Note: the PDK is modified. The flow below ran on IHP SG13G2 with a modified .lib file, in which the cells' delays, pin capacitances and power were randomly rescaled. The results are therefore not those of the original IHP SG13G2. The other PDK files (.lef, .gds, wire RC) are unchanged.

$ cat config.mk
export PLATFORM = ihp-sg13g2
export DESIGN_NAME = fifo_wr_arbiter
export DESIGN_NICKNAME = d
export VERILOG_FILES = /design/src/rtl/fifo_arb_pkg.sv /design/src/rtl/rr_pick.sv /design/src/rtl/fifo_wr_arbiter.sv
export SDC_FILE = /design/constraint.sdc
export NUM_CORES = 1
export LEC_CHECK = 0
export BUFFER_PORTS_ARGS = -buffer_cell sg13g2_buf_2
export CAP_MARGIN = 15
export CORE_AREA = 20 20 83 86
export DETAILED_ROUTE_END_ITERATION = 12
export DIE_AREA = 0 0 103 106
export LIB_FILES = /design/modified/sg13g2_stdcell_typ_1p20V_25C.lib
export PLACE_DENSITY_LB_ADDON = 0.12
export REMOVE_ABC_BUFFERS = 1
export SYNTH_ARGS = -nofsm -noshare
export SYNTH_HDL_FRONTEND = slang
export SYNTH_HIERARCHICAL = 1
export SYNTH_SLANG_ARGS = --single-unit
$ cat constraint.sdc
create_clock -name i_Clk -period 0.8 [get_ports i_Clk]
set_input_delay 0.2 -clock i_Clk [delete_from_list [all_inputs] [get_ports i_Clk]]
set_output_delay 0.2 -clock i_Clk [all_outputs]
set_load 0.05 [all_outputs]
$ cat src/rtl/fifo_arb_pkg.sv
// Shared types and width helpers for the FIFO write-port arbiter.
// Imported by rr_pick and fifo_wr_arbiter.
package fifo_arb_pkg;

  typedef enum logic {
    IDLE  = 1'b0,
    GRANT = 1'b1
  } state_t;

  // Grant index width; a single-bit index is kept for degenerate sizes.
  function automatic int gnt_w(input int n);
    return (n > 1) ? $clog2(n) : 1;
  endfunction

  // Beat counter width, wide enough to hold MAX_BURST.
  function automatic int cnt_w(input int m);
    return (m > 1) ? $clog2(m + 1) : 1;
  endfunction

endpackage

$ cat src/rtl/rr_pick.sv
// Combinational round-robin picker.
// Searches upward from last_idx+1, wrapping modulo NUM_REQ.
module rr_pick
  import fifo_arb_pkg::*;
#(
  parameter  int NUM_REQ = 4,
  localparam int GNT_W   = gnt_w(NUM_REQ)
) (
  input  logic [NUM_REQ-1:0] req,
  input  logic [GNT_W-1:0]   last_idx,
  output logic               any_req,
  output logic [GNT_W-1:0]   pick_idx
);

  logic [GNT_W-1:0] cand;

  // Walk from farthest to nearest so the nearest set bit wins.
  always_comb begin
    any_req  = |req;
    pick_idx = '0;
    cand     = '0;
    for (int i = NUM_REQ; i >= 1; i--) begin
      cand = GNT_W'((int'(last_idx) + i) % NUM_REQ);
      if (req[cand]) begin
        pick_idx = cand;
      end
    end
  end

endmodule

$ cat src/rtl/fifo_wr_arbiter.sv
// Round-robin arbiter sharing one FIFO write port among producers.
// Grants hold for up to MAX_BURST beats and stall on FIFO full.
module fifo_wr_arbiter
  import fifo_arb_pkg::*;
#(
  parameter  int NUM_REQ    = 4,
  parameter  int DATA_WIDTH = 8,
  parameter  int MAX_BURST  = 4,
  localparam int GNT_W      = gnt_w(NUM_REQ),
  localparam int CNT_W      = cnt_w(MAX_BURST)
) (
  input  logic                          i_Clk,
  input  logic                          i_Rst_n,
  input  logic [NUM_REQ-1:0]            i_Req_Valid,
  input  logic [NUM_REQ*DATA_WIDTH-1:0] i_Req_Data,
  output logic [NUM_REQ-1:0]            o_Req_Ready,
  output logic                          o_Wr_En,
  output logic [DATA_WIDTH-1:0]         o_Wr_Data,
  input  logic                          i_Full,
  output logic [GNT_W-1:0]              o_Grant_Id,
  output logic                          o_Busy
);

  localparam logic [CNT_W-1:0] LAST_CNT = CNT_W'(MAX_BURST - 1);
  localparam logic [GNT_W-1:0] LAST_ID  = GNT_W'(NUM_REQ - 1);

  state_t           state_q;
  state_t           state_d;
  logic [GNT_W-1:0] grant_q;
  logic [GNT_W-1:0] last_q;
  logic [CNT_W-1:0] cnt_q;

  logic             any_req;
  logic [GNT_W-1:0] pick;
  logic             in_grant;
  logic             req_g;
  logic             beat;
  logic             last_beat;
  logic             rel;

  logic [DATA_WIDTH-1:0] req_data [NUM_REQ];

  for (genvar k = 0; k < NUM_REQ; k++) begin : g_unpack
    assign req_data[k] = i_Req_Data[k*DATA_WIDTH +: DATA_WIDTH];
  end

  rr_pick #(
    .NUM_REQ (NUM_REQ)
  ) u_pick (
    .req      (i_Req_Valid),
    .last_idx (last_q),
    .any_req  (any_req),
    .pick_idx (pick)
  );

  // Beat and release qualifiers for the current grant.
  always_comb begin
    in_grant  = (state_q == GRANT);
    req_g     = i_Req_Valid[grant_q];
    beat      = in_grant & req_g & ~i_Full;
    last_beat = beat & (cnt_q == LAST_CNT);
    rel       = in_grant & ~i_Full & (~req_g | last_beat);
  end

  // State register.
  always_ff @(posedge i_Clk or negedge i_Rst_n) begin
    if (!i_Rst_n) begin
      state_q <= IDLE;
    end else begin
      state_q <= state_d;
    end
  end

  // Next-state logic: one idle bubble between grants.
  always_comb begin
    state_d = state_q;
    unique case (state_q)
      IDLE:    if (any_req) state_d = GRANT;
      GRANT:   if (rel)     state_d = IDLE;
      default: state_d = IDLE;
    endcase
  end

  // Grant, round-robin pointer and beat counter.
  always_ff @(posedge i_Clk or negedge i_Rst_n) begin
    if (!i_Rst_n) begin
      grant_q <= '0;
      last_q  <= LAST_ID;
      cnt_q   <= '0;
    end else if (!in_grant) begin
      if (any_req) begin
        grant_q <= pick;
        cnt_q   <= '0;
      end
    end else if (rel) begin
      last_q <= grant_q;
      cnt_q  <= '0;
    end else if (beat) begin
      cnt_q <= cnt_q + CNT_W'(1);
    end
  end

  // Write-port muxing and producer ready.
  always_comb begin
    o_Req_Ready = '0;
    o_Wr_En     = 1'b0;
    o_Wr_Data   = '0;
    o_Busy      = 1'b0;
    unique case (1'b1)
      in_grant: begin
        o_Req_Ready[grant_q] = ~i_Full;
        o_Wr_En              = beat;
        o_Wr_Data            = req_data[grant_q];
        o_Busy               = 1'b1;
      end
      default: ;
    endcase
  end

  assign o_Grant_Id = grant_q;

endmodule

$ cat ihp-sg13g2_excerpts/config.mk
# From ihp-sg13g2/config.mk (excerpt)
# The design's config.mk overrides what is set with ?=.
export DONT_USE_CELLS += \
sg13g2_lgcp_1 \
sg13g2_sighold \
sg13g2_slgcp_1 \
sg13g2_dfrbp_2
export MIN_ROUTING_LAYER    ?= Metal2
export MAX_ROUTING_LAYER    ?= Metal5
$ cat ihp-sg13g2_excerpts/tech.lef
# From ihp-sg13g2/lef/sg13g2_tech.lef (excerpt)
LAYER Metal2
  TYPE ROUTING ;
  DIRECTION VERTICAL ;
  PITCH 0.48 ;
  WIDTH 0.20 ;
END Metal2
LAYER Metal3
  TYPE ROUTING ;
  DIRECTION HORIZONTAL ;
  PITCH 0.42 ;
  WIDTH 0.20 ;
END Metal3
LAYER Metal4
  TYPE ROUTING ;
  DIRECTION VERTICAL ;
  PITCH 0.48 ;
  WIDTH 0.20 ;
END Metal4
LAYER Metal5
  TYPE ROUTING ;
  DIRECTION HORIZONTAL ;
  PITCH 0.42 ;
  WIDTH 0.20 ;
END Metal5
# From ihp-sg13g2/lef/sg13g2_stdcell.lef (excerpt)
SITE CoreSite
  CLASS CORE ;
  SIZE 0.48 BY 3.78 ;
END CoreSite
$ cat ihp-sg13g2_excerpts/setRC.tcl
# From ihp-sg13g2/setRC.tcl (excerpt)
# Resistance in kohm and capacitance in pF, per um of wire. Final timing uses extracted values instead.
set_layer_rc -layer Metal2 -resistance 2.53519E-03 -capacitance 1.69121E-04
set_layer_rc -layer Metal3 -resistance 1.54329E-03 -capacitance 1.82832E-04
set_layer_rc -layer Metal4 -resistance 6.31424E-04 -capacitance 1.66454E-04
set_layer_rc -layer Metal5 -resistance 6.84051E-04 -capacitance 8.57431E-05
set_wire_rc -signal -resistance 2.07259E-03 -capacitance 1.73072E-04
set_wire_rc -clock -resistance 2.48603E-03 -capacitance 1.44812E-04
$ cat ihp-sg13g2_excerpts/modified/cells.lib
/* Modified .lib (not the original IHP SG13G2 values) */
/* An excerpt, not the whole library; the values are the modified ones that the flow read. Cells:
   for some kinds of gate, the type with the most instances after synthesis (run 1). Some cells of
   the worst setup path after synthesis (run 1) are included. Some of that path's arcs have their
   delay table, with only the index points near the path's slews and loads. The other tables are
   samples, cut to their first index points. Everything else is left out. */
/* /design/modified/sg13g2_stdcell_typ_1p20V_25C.lib (modified) */
library (sg13g2_stdcell_typ_1p20V_25C) {
  delay_model : table_lookup;
  capacitive_load_unit (1,pf);
  leakage_power_unit : "1pW";
  time_unit : "1ns";
  voltage_unit : "1V";
  input_threshold_pct_fall : 50;
  input_threshold_pct_rise : 50;
  nom_voltage : 1.2;
  output_threshold_pct_fall : 50;
  output_threshold_pct_rise : 50;
  slew_lower_threshold_pct_fall : 20;
  slew_lower_threshold_pct_rise : 20;
  slew_upper_threshold_pct_fall : 80;
  slew_upper_threshold_pct_rise : 80;
  power_lut_template (POWER_7x7ds1) {
    variable_1 : input_transition_time;
    variable_2 : total_output_net_capacitance;
  }
  lu_table_template (TIMING_DELAY_7x7ds1) {
    variable_1 : input_net_transition;
    variable_2 : total_output_net_capacitance;
  }
  power_lut_template (passive_POWER_7x1ds1) {
    variable_1 : input_transition_time;
  }
  cell (sg13g2_a21oi_1) {
    area : 9.072;
    cell_leakage_power : 240.402;
    pin (Y) {
      direction : "output";
      function : "!((A1*A2)+B1)";
      timing () {
        related_pin : "A1";
        timing_sense : negative_unate;
        timing_type : combinational;
        cell_rise (TIMING_DELAY_7x7ds1) {
          index_1 ("0.0186, 0.0966");
          index_2 ("0.001, 0.0234, 0.039");
          values ( \
            "0.0379973, 0.144749, 0.217676", \
            "0.0588447, 0.171041, 0.244311" \
          );
        }
      }
    }
    pin (A1) {
      direction : "input";
      capacitance : 0.00210974;
    }
    pin (A2) {
      direction : "input";
      capacitance : 0.00213464;
    }
    pin (B1) {
      direction : "input";
      capacitance : 0.0020148;
    }
  }
  cell (sg13g2_and2_1) {
    area : 9.072;
    cell_leakage_power : 210.543;
    pin (X) {
      direction : "output";
      function : "(A*B)";
      timing () {
        related_pin : "A";
        timing_sense : positive_unate;
        timing_type : combinational;
        cell_rise (TIMING_DELAY_7x7ds1) {
          index_1 ("0.0186, 0.0966, 0.174");
          index_2 ("0.001, 0.0234, 0.039");
          values ( \
            "0.0596677, 0.121574, 0.160907", \
            "0.0886385, 0.151421, 0.190685", \
            "0.10765, 0.171176, 0.210643" \
          );
        }
      }
      internal_power () {
        related_pin : "B";
        rise_power (POWER_7x7ds1) {
          index_1 ("0.0186, 0.0966, 0.174");
          index_2 ("0.001, 0.0234");
          values ( \
            "0.00588025, 0.00618311", \
            "0.00569473, 0.00596584", \
            "0.00566093, 0.00588693" \
          );
        }
      }
    }
    pin (A) {
      direction : "input";
      capacitance : 0.00203405;
    }
    pin (B) {
      direction : "input";
      capacitance : 0.0020289;
    }
  }
  cell (sg13g2_buf_2) {
    area : 9.072;
    cell_leakage_power : 317.704;
    pin (X) {
      direction : "output";
      function : "A";
      timing () {
        related_pin : "A";
        timing_sense : positive_unate;
        timing_type : combinational;
        cell_rise (TIMING_DELAY_7x7ds1) {
          index_1 ("0.0966, 0.174, 0.3294");
          index_2 ("0.001, 0.0468");
          values ( \
            "0.056105, 0.0988338", \
            "0.0706398, 0.114257", \
            "0.0916752, 0.13783" \
          );
        }
      }
    }
    pin (A) {
      direction : "input";
      capacitance : 0.0024883;
    }
  }
  cell (sg13g2_dfrbpq_1) {
    area : 48.9888;
    cell_leakage_power : 1179.29;
    pin (Q) {
      direction : "output";
      function : "IQ";
      timing () {
        related_pin : "CLK";
        timing_sense : non_unate;
        timing_type : rising_edge;
        cell_rise (TIMING_DELAY_7x7ds1) {
          index_1 ("0.0186, 0.0966");
          index_2 ("0.0648, 0.108");
          values ( \
            "0.2997, 0.406093", \
            "0.333435, 0.439898" \
          );
        }
      }
    }
    pin (CLK) {
      direction : "input";
      capacitance : 0.00224344;
      internal_power () {
        rise_power (passive_POWER_7x1ds1) {
          index_1 ("0.0186, 0.0966");
          values ( \
            "0.0121515, 0.0117266" \
          );
        }
      }
    }
    pin (D) {
      direction : "input";
      capacitance : 0.00114989;
    }
    pin (RESET_B) {
      direction : "input";
      capacitance : 0.00412019;
    }
    ff (IQ,IQN) {
      clear : "RESET_B'";
      clocked_on : "CLK";
      next_state : "D";
    }
  }
  cell (sg13g2_inv_1) {
    area : 5.4432;
    cell_leakage_power : 91.9847;
    pin (Y) {
      direction : "output";
      function : "!(A)";
      timing () {
        related_pin : "A";
        timing_sense : negative_unate;
        timing_type : combinational;
        cell_fall (TIMING_DELAY_7x7ds1) {
          index_1 ("0.0186, 0.0966, 0.174");
          index_2 ("0.001, 0.0234");
          values ( \
            "0.0111349, 0.040403", \
            "0.0222232, 0.065996", \
            "0.0282278, 0.0850612" \
          );
        }
      }
    }
    pin (A) {
      direction : "input";
      capacitance : 0.00240866;
    }
  }
  cell (sg13g2_mux4_1) {
    area : 38.1024;
    cell_leakage_power : 581.219;
    pin (X) {
      direction : "output";
      function : "(A0*(!S0*!S1))+(A1*(S0*!S1))+(A2*(!S0*S1))+(A3*(S0*S1))";
      timing () {
        related_pin : "A0";
        timing_sense : positive_unate;
        timing_type : combinational;
        cell_rise (TIMING_DELAY_7x7ds1) {
          index_1 ("0.0186, 0.0966");
          index_2 ("0.001, 0.0234, 0.039");
          values ( \
            "0.078371, 0.12379, 0.149421", \
            "0.0971542, 0.14265, 0.168291" \
          );
        }
      }
      internal_power () {
        related_pin : "S1";
        rise_power (POWER_7x7ds1) {
          index_1 ("0.0186, 0.0966");
          index_2 ("0.001, 0.0234, 0.039");
          values ( \
            "0.00490807, 0.00510554, 0.0051357", \
            "0.00510171, 0.0053409, 0.00535661" \
          );
        }
      }
    }
    pin (A0) {
      direction : "input";
      capacitance : 0.00230939;
    }
    pin (A1) {
      direction : "input";
      capacitance : 0.00229058;
    }
    pin (A2) {
      direction : "input";
      capacitance : 0.00230827;
    }
    pin (A3) {
      direction : "input";
      capacitance : 0.00235953;
    }
    pin (S0) {
      direction : "input";
      capacitance : 0.00684649;
    }
    pin (S1) {
      direction : "input";
      capacitance : 0.00416498;
    }
  }
  cell (sg13g2_nand2b_1) {
    area : 9.072;
    cell_leakage_power : 190.355;
    pin (Y) {
      direction : "output";
      function : "!(!A_N*B)";
      timing () {
        related_pin : "A_N";
        timing_sense : positive_unate;
        timing_type : combinational;
        cell_rise (TIMING_DELAY_7x7ds1) {
          index_1 ("0.0186, 0.0966, 0.174");
          index_2 ("0.001, 0.0234, 0.039");
          values ( \
            "0.0265658, 0.0599571, 0.0821528", \
            "0.043575, 0.0772574, 0.0995484", \
            "0.0543023, 0.0882927, 0.110549" \
          );
        }
      }
    }
    pin (A_N) {
      direction : "input";
      capacitance : 0.00183859;
    }
    pin (B) {
      direction : "input";
      capacitance : 0.0024808;
    }
  }
  cell (sg13g2_nor2_1) {
    area : 7.2576;
    cell_leakage_power : 213.943;
    pin (Y) {
      direction : "output";
      function : "!(A+B)";
    }
    pin (A) {
      direction : "input";
      capacitance : 0.00200685;
    }
    pin (B) {
      direction : "input";
      capacitance : 0.00192658;
    }
  }
  cell (sg13g2_nor3_1) {
    area : 9.072;
    pin (Y) {
      direction : "output";
      function : "!(A+B+C)";
      timing () {
        related_pin : "B";
        timing_sense : negative_unate;
        timing_type : combinational;
        cell_rise (TIMING_DELAY_7x7ds1) {
          index_1 ("0.0186, 0.0966");
          index_2 ("0.039, 0.0648, 0.108");
          values ( \
            "0.211603, 0.328715, 0.524909", \
            "0.226734, 0.344219, 0.540764" \
          );
        }
      }
    }
    pin (A) {
      direction : "input";
      capacitance : 0.00198725;
    }
    pin (B) {
      direction : "input";
      capacitance : 0.00199469;
    }
    pin (C) {
      direction : "input";
      capacitance : 0.00191318;
    }
  }
  cell (sg13g2_o21ai_1) {
    area : 9.072;
    cell_leakage_power : 278.608;
    pin (Y) {
      direction : "output";
      function : "!((A1+A2)*B1)";
      timing () {
        related_pin : "A1";
        timing_sense : negative_unate;
        timing_type : combinational;
        cell_rise (TIMING_DELAY_7x7ds1) {
          index_1 ("0.0186, 0.0966");
          index_2 ("0.001, 0.0234");
          values ( \
            "0.0581521, 0.194555", \
            "0.082953, 0.222748" \
          );
        }
      }
    }
    pin (A1) {
      direction : "input";
      capacitance : 0.00333783;
    }
    pin (A2) {
      direction : "input";
      capacitance : 0.00330719;
    }
    pin (B1) {
      direction : "input";
      capacitance : 0.00317753;
    }
  }
  cell (sg13g2_or4_1) {
    area : 14.5152;
    cell_leakage_power : 326.407;
    pin (X) {
      direction : "output";
      function : "(A+B+C+D)";
      timing () {
        related_pin : "A";
        timing_sense : positive_unate;
        timing_type : combinational;
        cell_rise (TIMING_DELAY_7x7ds1) {
          index_1 ("0.0186, 0.0966");
          index_2 ("0.001, 0.0234, 0.039");
          values ( \
            "0.037828, 0.076827, 0.101571", \
            "0.0619528, 0.100866, 0.125618" \
          );
        }
      }
    }
    pin (A) {
      direction : "input";
      capacitance : 0.00253609;
    }
    pin (B) {
      direction : "input";
      capacitance : 0.00244721;
    }
    pin (C) {
      direction : "input";
      capacitance : 0.0024151;
    }
    pin (D) {
      direction : "input";
      capacitance : 0.00233464;
    }
  }
}
The following results are with the modified .lib, not the original.
# == Word level (Yosys, flattened, before mapping) ==
# Index checks and enable logic that the tools add are counted.
# W data, S select, Z words.
# word_totals
register_bits,8
elab_cells,65
# op_classes
addsub,5
n_lt_le_gt_ge,7
n_eq_ne,2
n_mux,30
bitwise_logic,11
n_reduce_logical,6
# ops
cell,n
$mux W8,3
$bmux W8 S2,1
$lt A2 B3 Y1 const B,5
$mux W3,4
$bmux W1 S2,5
$mux W1,10
$mux W2,4
$reduce_and A2 Y1,3
$and A1 B1 Y1,5
$add A2 B1 Y2 const B,2
$add A2 B2 Y2 const B,2
$and A4 B4 Y4,1
$mux W4,1
$reduce_or A4 Y1,1
$add A3 B1 Y3 const B,1
$eq A3 B2 Y1 const B,1
$ge A3 B3 Y1 const B,1
$ne A3 B1 Y1 const B,1
$not A1 Y1,3
$not A2 Y3,1
$demux W1 S2,1
$ge A2 B1 Y1 const B,1
$pmux W1 S2,1
$reduce_bool A2 Y1,1
other kinds (2),2

# == Longest topological paths before layout ==
# Gate-level depths: netlist (run 1).
# logic_depth
word_depth,9
ltp_mapped,6
mapped_depth_nobuf,6

# == Cells and area by module ==
# The synthesis (run 1) kept the hierarchy.
# modules_own_cells
mod,instances,cells_per_inst,area_each_um2,seq_area_each_um2
fifo_wr_arbiter,1,71,1230.1,391.9
rr_pick,1,15,141.5,0.0

# == Least setup slack after synthesis (run 1) ==
# OpenSTA, ideal clock, no wires.
# synth_timing
path_kind,register -> output
from,reg grant_q[1] (netlist: o_Grant_Id[1])
to,out o_Req_Ready[2]
arrival_ps,698
t_required_ps,600
setup_slack_ps,-98
path_stages_with_launch,4
n_path_buf,1
cell_sequence,dfrbpq_1 -> buf_2 -> inv_1 -> nor3_1
# synth_via
elab_chain_len,6
elab_cells_between_ends,7
classes_between,2 x order compare; 3 x mux; 1 x bitwise; 1 x reduce/logical
# synth_lines
element,line,text
"start, declared",fifo_wr_arbiter.sv:29,logic [GNT_W-1:0] grant_q;
"start signal, assigned",fifo_wr_arbiter.sv:92,grant_q <= pick;
$lt A2 B3 Y1 (not written as such) / $ge A2 B1 Y1 (equally long branches),fifo_wr_arbiter.sv:111,o_Req_Ready[grant_q] = ~i_Full;
$logic_and A1 B1 Y1 (not written as such),fifo_wr_arbiter.sv:111,
$mux W1 (not written as such),fifo_wr_arbiter.sv:111,
$demux W1 S2 *,fifo_wr_arbiter.sv:111,
$and A4 B4 Y4 (no line) *,--,
$mux W4 *,fifo_wr_arbiter.sv:109,unique case (1'b1)
"end, declared",fifo_wr_arbiter.sv:16,"output logic [NUM_REQ-1:0] o_Req_Ready,"
# Every way passes the cells marked *; elsewhere a longest branch is shown, timed or not.

# == Worst setup path in the final report (run 1) ==
# layout_timing
from,reg grant_q[0] (netlist: o_Grant_Id[0])
to,out o_Wr_Data[6]
# layout_via
elab_chain_len,5
# layout_lines
element,line,text
$not A2 Y3 (not written as such),fifo_wr_arbiter.sv:113,o_Wr_Data = req_data[grant_q];
$bmux W8 S2,fifo_wr_arbiter.sv:113,
$mux W8 (not written as such) (2 in a row),fifo_wr_arbiter.sv:113,
$mux W8,fifo_wr_arbiter.sv:109,
"end, declared",fifo_wr_arbiter.sv:18,"output logic [DATA_WIDTH-1:0] o_Wr_Data,"
# No other way between the ends. The select of a mux whose other input is x is not followed.

# == The excerpt's cells in the synthesized netlist (run 1) ==
# synth_cells_by_type
cell,n,area_um2
and2_1,9,81.6
dfrbpq_1,8,391.9
mux4_1,8,304.8
inv_1,8,43.5
nor2_1,7,50.8
a21oi_1,6,54.4
nand2b_1,5,45.4
o21ai_1,5,45.4
nor3_1,4,36.3
buf_2,2,18.1
or4_1,1,14.5
types not in the excerpt (9),23,284.8
all cells,86,1371.6

# == Cell delays on the worst setup path before layout (run 1) ==
# OpenSTA, ideal clock, no wires.
# synth_launch
path_kind,register -> output
launch_clock_arrival_ns,0.0000
# synth_path_arcs
cell,arc,edge_in_out,in_slew_ns,load_cap_pF,arc_delay_ns
dfrbpq_1,CLK -> Q,rise -> rise,0.0000,0.0652,0.2926
buf_2,A -> X,rise -> rise,0.2409,0.0359,0.1138
inv_1,A -> Y,rise -> fall,0.0524,0.0096,0.0295
nor3_1,B -> Y,fall -> rise,0.0231,0.0500,0.2624
# synth_path_end
arrival_ns,0.6983
t_required_ns,0.6000
setup_slack_ns,-0.0983

The following results are with the modified .lib, not the original.
==> reports/results.ini, run 1 <==
[timing]
max_clock_freq_mhz=1300
timing_worst_slew_pin_value_ns=0.108
fin_hold_ws_ns=0.215
timing.final.setup_violations=0
worst_slack_ns=0.0329
final.period_utilization=0.959
drv_fanout=0
hold_viol=0
pins_over_their_slew_limit=0
skew_ns=0.00268
period_minus_ws_final_ns=0.767
grt_setup_unrepaired=true
timing.max_slew.rel_slack=0.957

[route]
routed-wl-metal4_um=34
avgViaCountPerCell=5.35
wl_metal2_um=2500
antenna_left=0
post_detailed_routing_wire_length_um=3960
drtPass1Iterations=4
route.detailed.drc=0
post_detailed_route_wirelength_per_cell_um=26.9
route.metal3.wl_um=1430
drt-initial-drc-count=42
vias=787

[setup_path]
reg2reg_depth=4
worst_setup_path_endpoint=o_Wr_Data[6]
crit_arrival_ns=0.57
end_kind=primary output
crit_chain=buf_4 > mux4_1 > and2_1 > buf_4
setup.worst_path.class=reg -> out
critical_path_buf_inv_count=2
worst_path_largest_cell_delay_ns=0.16
worst_setup_path_startpoint=o_Grant_Id[0]
worstSetupPathDepth=4
reg2reg_setup_slack_ns=0.19
timing.critical_path.required_ns=0.60
worst_r2r_endpoint=cnt_q[2]
start_kind=flip-flop
critPathMostFrequentCell=sg13g2_buf_4
reg2reg_from=o_Grant_Id[1]
critical_path_slowest_stage_cell=sg13g2_dfrbpq_2
path_max_fanout=6
cp_top_family=flip-flops

[run]
maxCapViolCount=0

[power_and_ir_drop]
power.internal_w=0.00163
p_per_area_nw_per_um2=1530
p_leak_nw=181
worst_ir_drop_vdd_uv=12900
power.total_w=0.00301
register_share_of_total_power=0.299
power.net_switching_w=0.00138
part_of_the_total_power_dissipated_in_combinational_logic=0.660
clockPowerShare=0.041
switching_share=0.459

[placement]
buffer_ports.inserted=54
place_hpwl_um=3510
dp_slack_ns=0.0828
dpl.cell_count=144
gpl.final_weighted_congestion=0.516

[logic_synthesis]
yosys_register_bits=8
netlist_top_cells_count=sg13g2_and2_1 (9), sg13g2_dfrbpq_1 (8), sg13g2_inv_1 (8), sg13g2_mux4_1 (8), sg13g2_nor2_1 (7)
yosysSeqAreaShare=0.286
leading_cell_types_by_total_area_after_synthesis=sg13g2_dfrbpq_1 (29%), sg13g2_mux4_1 (22%), sg13g2_mux2_1 (6.6%)
post-synth-top-count-cell=sg13g2_and2_1
post_synth_xor_area_fraction=0
synth.cell_area_sq_um=1370
yosys.area_share.simple=0.246
yosys-mux-area-fraction=0.288
synth-compound-area-share=0.118
ys_dominant_reg_cell=sg13g2_dfrbpq_1
yosysTopAreaCell=sg13g2_dfrbpq_1
synthesis.area_per_instance_sq_um=15.9
synth_cells=86
synth_top_cell_area_share=0.286
synth_comb_area_leader=multiplexers
unique_cell_type_count_in_the_yosys_netlist=20
yosysWarningCount=4

[clocking]
cts.sinks=8
cts_max_level=1
clockRootBuffer=sg13g2_buf_2
cts.repair_timing.setup_buffer_count=0
holdBufCountCts=0
clk_pin_slew_worst_paths_ns=0.03
ctsResizeCount=4
cts_made_buffers=3
worstSkewPairLatency_ns=0.09
cts_tree=done
clockBufferDepth=2

[global_route]
first_global_vias=849
grt_start_max_net_pins=9
initial_antenna_violation_count=0
grt_remaining_overflow=0
global_route_wire_length_before_repair_um=6060
grt.total_usage=0.0518

[die]
core_region_area_sq_um=3770
floorplan.initialDensity=0.363
n_taps=0
fp.dieArea_sq_um=10900
die_y_um=106
die_width_um=103
rows=16
io-pin-count=55

[hold_path]
min-delay-path-class=reg -> reg
min_path_cells=2

[final_layout]
fillers=237
proportion_of_layout_cells_with_a_drive_suffix_above_1=0.435
antenna-diode-count=0
fin_util=0.523
instances_no_fill=147
area_delta_synth_final_pct=43.8
finalNetCount=188

[run_status]
outcome=complete, no violations

## worst min-delay path, stage by stage, from the launching register on
cell	delay, ns
sg13g2_dfrbpq_1	0.15
sg13g2_inv_1	0.02
sg13g2_a21oi_2	0.02
## worst min-delay path by stage
stage	to	slack (ns)	startpoint
2_1_floorplan	cnt_q[2]	0.20	cnt_q[2]
3_3_place_gp	cnt_q[2]	0.20	cnt_q[2]
3_5_place_dp	cnt_q[2]	0.21	cnt_q[2]
4_1_cts	cnt_q[2]	0.22	cnt_q[2]
5_1_grt	cnt_q[2]	0.22	cnt_q[2]
6_report	cnt_q[2]	0.21	cnt_q[2]
## per-stage QoR
step | TNS, ns | instance area, sq um
after floorplan | -2.12 | 1330
after global placement | 0 | 1890
after detailed placement | 0 | 1890
after CTS | 0 | 1930
after global routing | -0.00136 | 1970
final | 0 | 1970
## routing by layer
layer | share of wire | GRT usage | vias up
Metal3 | 0.36 | 0.0662 | 10
Metal5 | 0 | 0 | -
Metal4 | 0.0086 | 0 | 0
Metal2 | 0.63 | 0.155 | 333
Metal1 | - | - | 444
## placed cells by master, fill, tap and decap left out, types with 5 or more instances in the layout
master and instances:
sg13g2_mux2_1 5, sg13g2_buf_2 51, sg13g2_nor2b_1 5, sg13g2_dfrbpq_1 6, sg13g2_and2_1 9, sg13g2_nor2_1 7
sg13g2_inv_1 8, sg13g2_a21oi_1 6, sg13g2_nand2b_1 5, sg13g2_o21ai_1 5, sg13g2_mux4_1 8, sg13g2_buf_4 9
## sequential cells by signal, summed over array words and instances (netlist names)
name        flops
cnt_q           3
in_grant        1
last_q          2
o_Grant_Id      2
## power groups by stage
stage,registers (W),logic (W),clock network (W)
6_report,0.000901,0.00198,0.000123
5_1_grt,0.000915,0.00213,0.000141
4_1_cts,0.000896,0.00194,0.000128
3_5_place_dp,0.000895,0.00192,0
3_3_place_gp,0.000890,0.00188,0
2_1_floorplan,0.00108,0.00122,0
## cell type report
type                            count  area (sq um)  share of cell area
Sequential cell                     8           396               0.201
Clock buffer                        3          27.2              0.0138
Timing Repair Buffer               61           611               0.310
Multi-Input combinational cell     67           894               0.454
Inverter                            8          43.5              0.0221
## logic make-up after synthesis
group / Yosys count
AOI/OAI and AO/OA: 16
buffers and inverters: 11
DFF: 8
muxes: 13
and+or+nand+nor: 38
No activity file was read; power rests on OpenSTA's default activity.
==> run 2: changes to the inputs <==
--- a/config.mk
+++ b/config.mk
@@ -15,5 +15,4 @@
 export REMOVE_ABC_BUFFERS = 1
 export SYNTH_ARGS = -nofsm -noshare
 export SYNTH_HDL_FRONTEND = slang
-export SYNTH_HIERARCHICAL = 1
 export SYNTH_SLANG_ARGS = --single-unit
The following results are with the modified .lib, not the original.
==> reports/results.ini, run 2 <==
[power_and_ir_drop]
worst_ir_drop_vdd_uv=11800  ; -8.4%
p_per_area_nw_per_um2=1480  ; -2.9%
power.total_w=0.00275  ; -8.5%
p_leak_nw=185  ; +2.6%

[run]
maxCapViolCount=0  ; unchanged

[route]
routed-wl-metal4_um=46  ; +35%
post_detailed_routing_wire_length_um=3670  ; -7.4%
antenna_left=0  ; unchanged
route.detailed.drc=0  ; unchanged
drt-initial-drc-count=22  ; -48%
post_detailed_route_wirelength_per_cell_um=27.2  ; +0.83%
routed.top_layer=Metal4
vias=737  ; -6.4%
route.metal3.wl_um=1330  ; -6.4%
avgViaCountPerCell=5.46  ; +2.0%
wl_metal2_um=2290  ; -8.6%
drtPass1Iterations=4  ; unchanged

[logic_synthesis]
yosysTopAreaCell=sg13g2_dfrbpq_1
yosys_register_bits=8  ; unchanged
yosysWarningCount=1  ; -3
leading_cell_types_by_total_area_after_synthesis=sg13g2_dfrbpq_1 (31%), sg13g2_mux4_1 (27%), sg13g2_and2_1 (6.4%)
synth.cell_area_sq_um=1280  ; -6.3%
ys_dominant_reg_cell=sg13g2_dfrbpq_1
synth_top_cell_area_share=0.305  ; +0.0194
synthesis.area_per_instance_sq_um=17.1  ; +7.4%
unique_cell_type_count_in_the_yosys_netlist=24  ; +20%
synth_cells=75  ; -13%
yosysSeqAreaShare=0.305  ; +0.0194
netlist_top_cells_count=sg13g2_and2_1 (9), sg13g2_mux4_1 (9), sg13g2_dfrbpq_1 (8), sg13g2_inv_1 (6)

[final_layout]
instances_no_fill=135  ; -8.2%
fillers=248  ; +4.6%
finalNetCount=176  ; -6.4%
mostFrequentLayoutCell=sg13g2_buf_2
proportion_of_layout_cells_with_a_drive_suffix_above_1=0.481  ; +0.0461
multi_input_gate_area_in_the_final_layout_sq_um=793  ; -11%
ff_latch_area_sq_um=394  ; -0.46%
area_delta_synth_final_pct=44.8
most-common-layout-cells=sg13g2_buf_2 (55), sg13g2_mux4_1 (9), sg13g2_and2_1 (9)
largest_register_ff_count=3  ; unchanged
registers.top_by_ff_count=cnt_q
antenna-diode-count=0  ; unchanged

[setup_path]
worst_setup_path_endpoint=o_Wr_Data[6]
worst_r2r_endpoint=last_q[0]
end_kind=primary output
worst_setup_path_startpoint=o_Grant_Id[0]
reg2reg_from=o_Grant_Id[0]
reg2reg_depth=6  ; +2
timing.critical_path.required_ns=0.60  ; about the same
reg2reg_setup_slack_ns=0.14  ; -0.05 ns
path_max_fanout=8  ; +2
crit_arrival_ns=0.57  ; about the same
start_kind=flip-flop
setup.worst_path.class=reg -> out

[clocking]
cts_max_level=1  ; unchanged
cts_tree=done
clockRootBuffer=sg13g2_buf_2
worstSkewPairLatency_ns=0.08  ; about the same
cts_made_buffers=3  ; unchanged
clk_pin_slew_worst_paths_ns=0.03  ; about the same
cts.repair_timing.setup_buffer_count=0  ; unchanged
clockBufferDepth=2  ; unchanged
cts.sinks=8  ; unchanged

[die]
floorplan.initialDensity=0.340  ; -0.0231
core_region_area_sq_um=3770  ; unchanged
n_taps=0  ; unchanged
die_width_um=103  ; unchanged
die_y_um=106  ; unchanged
rows=16  ; unchanged
io-pin-count=55  ; unchanged
fp.dieArea_sq_um=10900  ; unchanged

[placement]
dpl.cell_count=132  ; -8.3%
gpl.final_weighted_congestion=0.544  ; +5.2%
buffer_ports.inserted=54  ; unchanged
place_hpwl_um=3230  ; -8.0%

[timing]
skew_ns=0.00210  ; -0.000575 ns
pins_over_their_slew_limit=0  ; unchanged
grt_setup_unrepaired=false
timing_worst_slew_pin_value_ns=0.0899  ; -0.0181 ns
hold_viol=0  ; unchanged
max_clock_freq_mhz=1300  ; -0.62%
timing.final.setup_violations=0  ; unchanged
period_minus_ws_final_ns=0.772  ; +0.00475 ns
drv_fanout=0  ; unchanged
timing.max_slew.rel_slack=0.964  ; +0.00720
final.period_utilization=0.965  ; +0.00594

[run_status]
outcome=complete, no violations

[global_route]
initial_antenna_violation_count=0  ; unchanged
global_route_wire_length_before_repair_um=5500  ; -9.2%
grt.total_usage=0.0469  ; -0.00491
first_global_vias=807  ; -4.9%
grt_start_max_net_pins=9  ; unchanged
grt_remaining_overflow=0  ; unchanged

[hold_path]
hold_start=cnt_q[2]
min-delay-path-class=reg -> reg

==> run 2: cell count changes after synthesis, sizes merged, moves of 2 or more <==
cell,delta
buf,+2
mux2,-5
nor2,-3
nand2b,-4
nor2b,-4
nand3,+3
nand2,-2
o21ai,-2
==> run 2: final cells by class <==
cell class / instances / share of cell area
multi-input combinational: 55 / 0.426
inverter: 7 / 0.0215
clock buffer: 3 / 0.0146
sequential: 8 / 0.212
timing repair buffer: 62 / 0.326
==> run 2: critical path: stages, from the launching register on <==
cell and delay (ns):
sg13g2_dfrbpq_2 0.17, sg13g2_buf_8 0.06, sg13g2_mux4_1 0.12, sg13g2_and2_1 0.06
sg13g2_buf_2 0.08
==> run 2: metal layers <==
metal / up-vias / GRT usage
Metal2: 310 / 0.136
Metal5: - / 0
Metal4: 0 / 0
Metal3: 14 / 0.0629
Metal1: 413 / -
==> run 2: cells by family (layout without fill, tap and decap cells) <==
| logic type | Yosys count | in the layout | synth area share |
|---|---|---|---|
| buffers and inverters | 12 | 72 | 0.0777 |
| AND/OR/NAND/NOR | 31 | 31 | 0.225 |
| flip-flops | 8 | 8 | 0.305 |
| AO/OA/AOI/OAI | 15 | 15 | 0.126 |
| multiplexers | 9 | 9 | 0.267 |
==> run 2: how the worst min path moves through the flow <==
| stage | endpoint | slack, ns | cells past startpoint |
|---|---|---|---|
| after floorplan | cnt_q[2] | 0.21 | 2 |
| after global placement | cnt_q[2] | 0.22 | 2 |
| after detailed placement | cnt_q[2] | 0.22 | 2 |
| after CTS | cnt_q[2] | 0.23 | 2 |
| after global routing | cnt_q[2] | 0.24 | 2 |
| final | cnt_q[2] | 0.22 | 2 |
==> run 2: repair_timing <==
| item | CTS | global route |
|---|---|---|
| hold endpoints to repair | 0 | 0 |
| gates resized for setup | 2 | 10 |
| hold buffers | 0 | 0 |
| setup endpoints to repair | 9 | 9 |
==> run 2: power by group <==
part,internal [W],switching (W)
combinational,0.000657,0.00107
clock,0.0000474,0.0000739
sequential,0.000820,0.0000832
==> run 2: stage by stage <==
stage / setup WS (ns) / instance area, sq um / util / TNS, ns / hold WS [ns]
global placement: 0.0706 / 1770 / 0.470 / 0 / 0.220
CTS: -0.0104 / 1810 / 0.479 / -0.0480 / 0.226
detailed placement: 0.0623 / 1770 / 0.470 / 0 / 0.220
finish: 0.0282 / 1860 / 0.493 / 0 / 0.223
global route: 0.000699 / 1860 / 0.493 / 0 / 0.241
floorplan: -0.206 / 1220 / - / -3.06 / 0.207
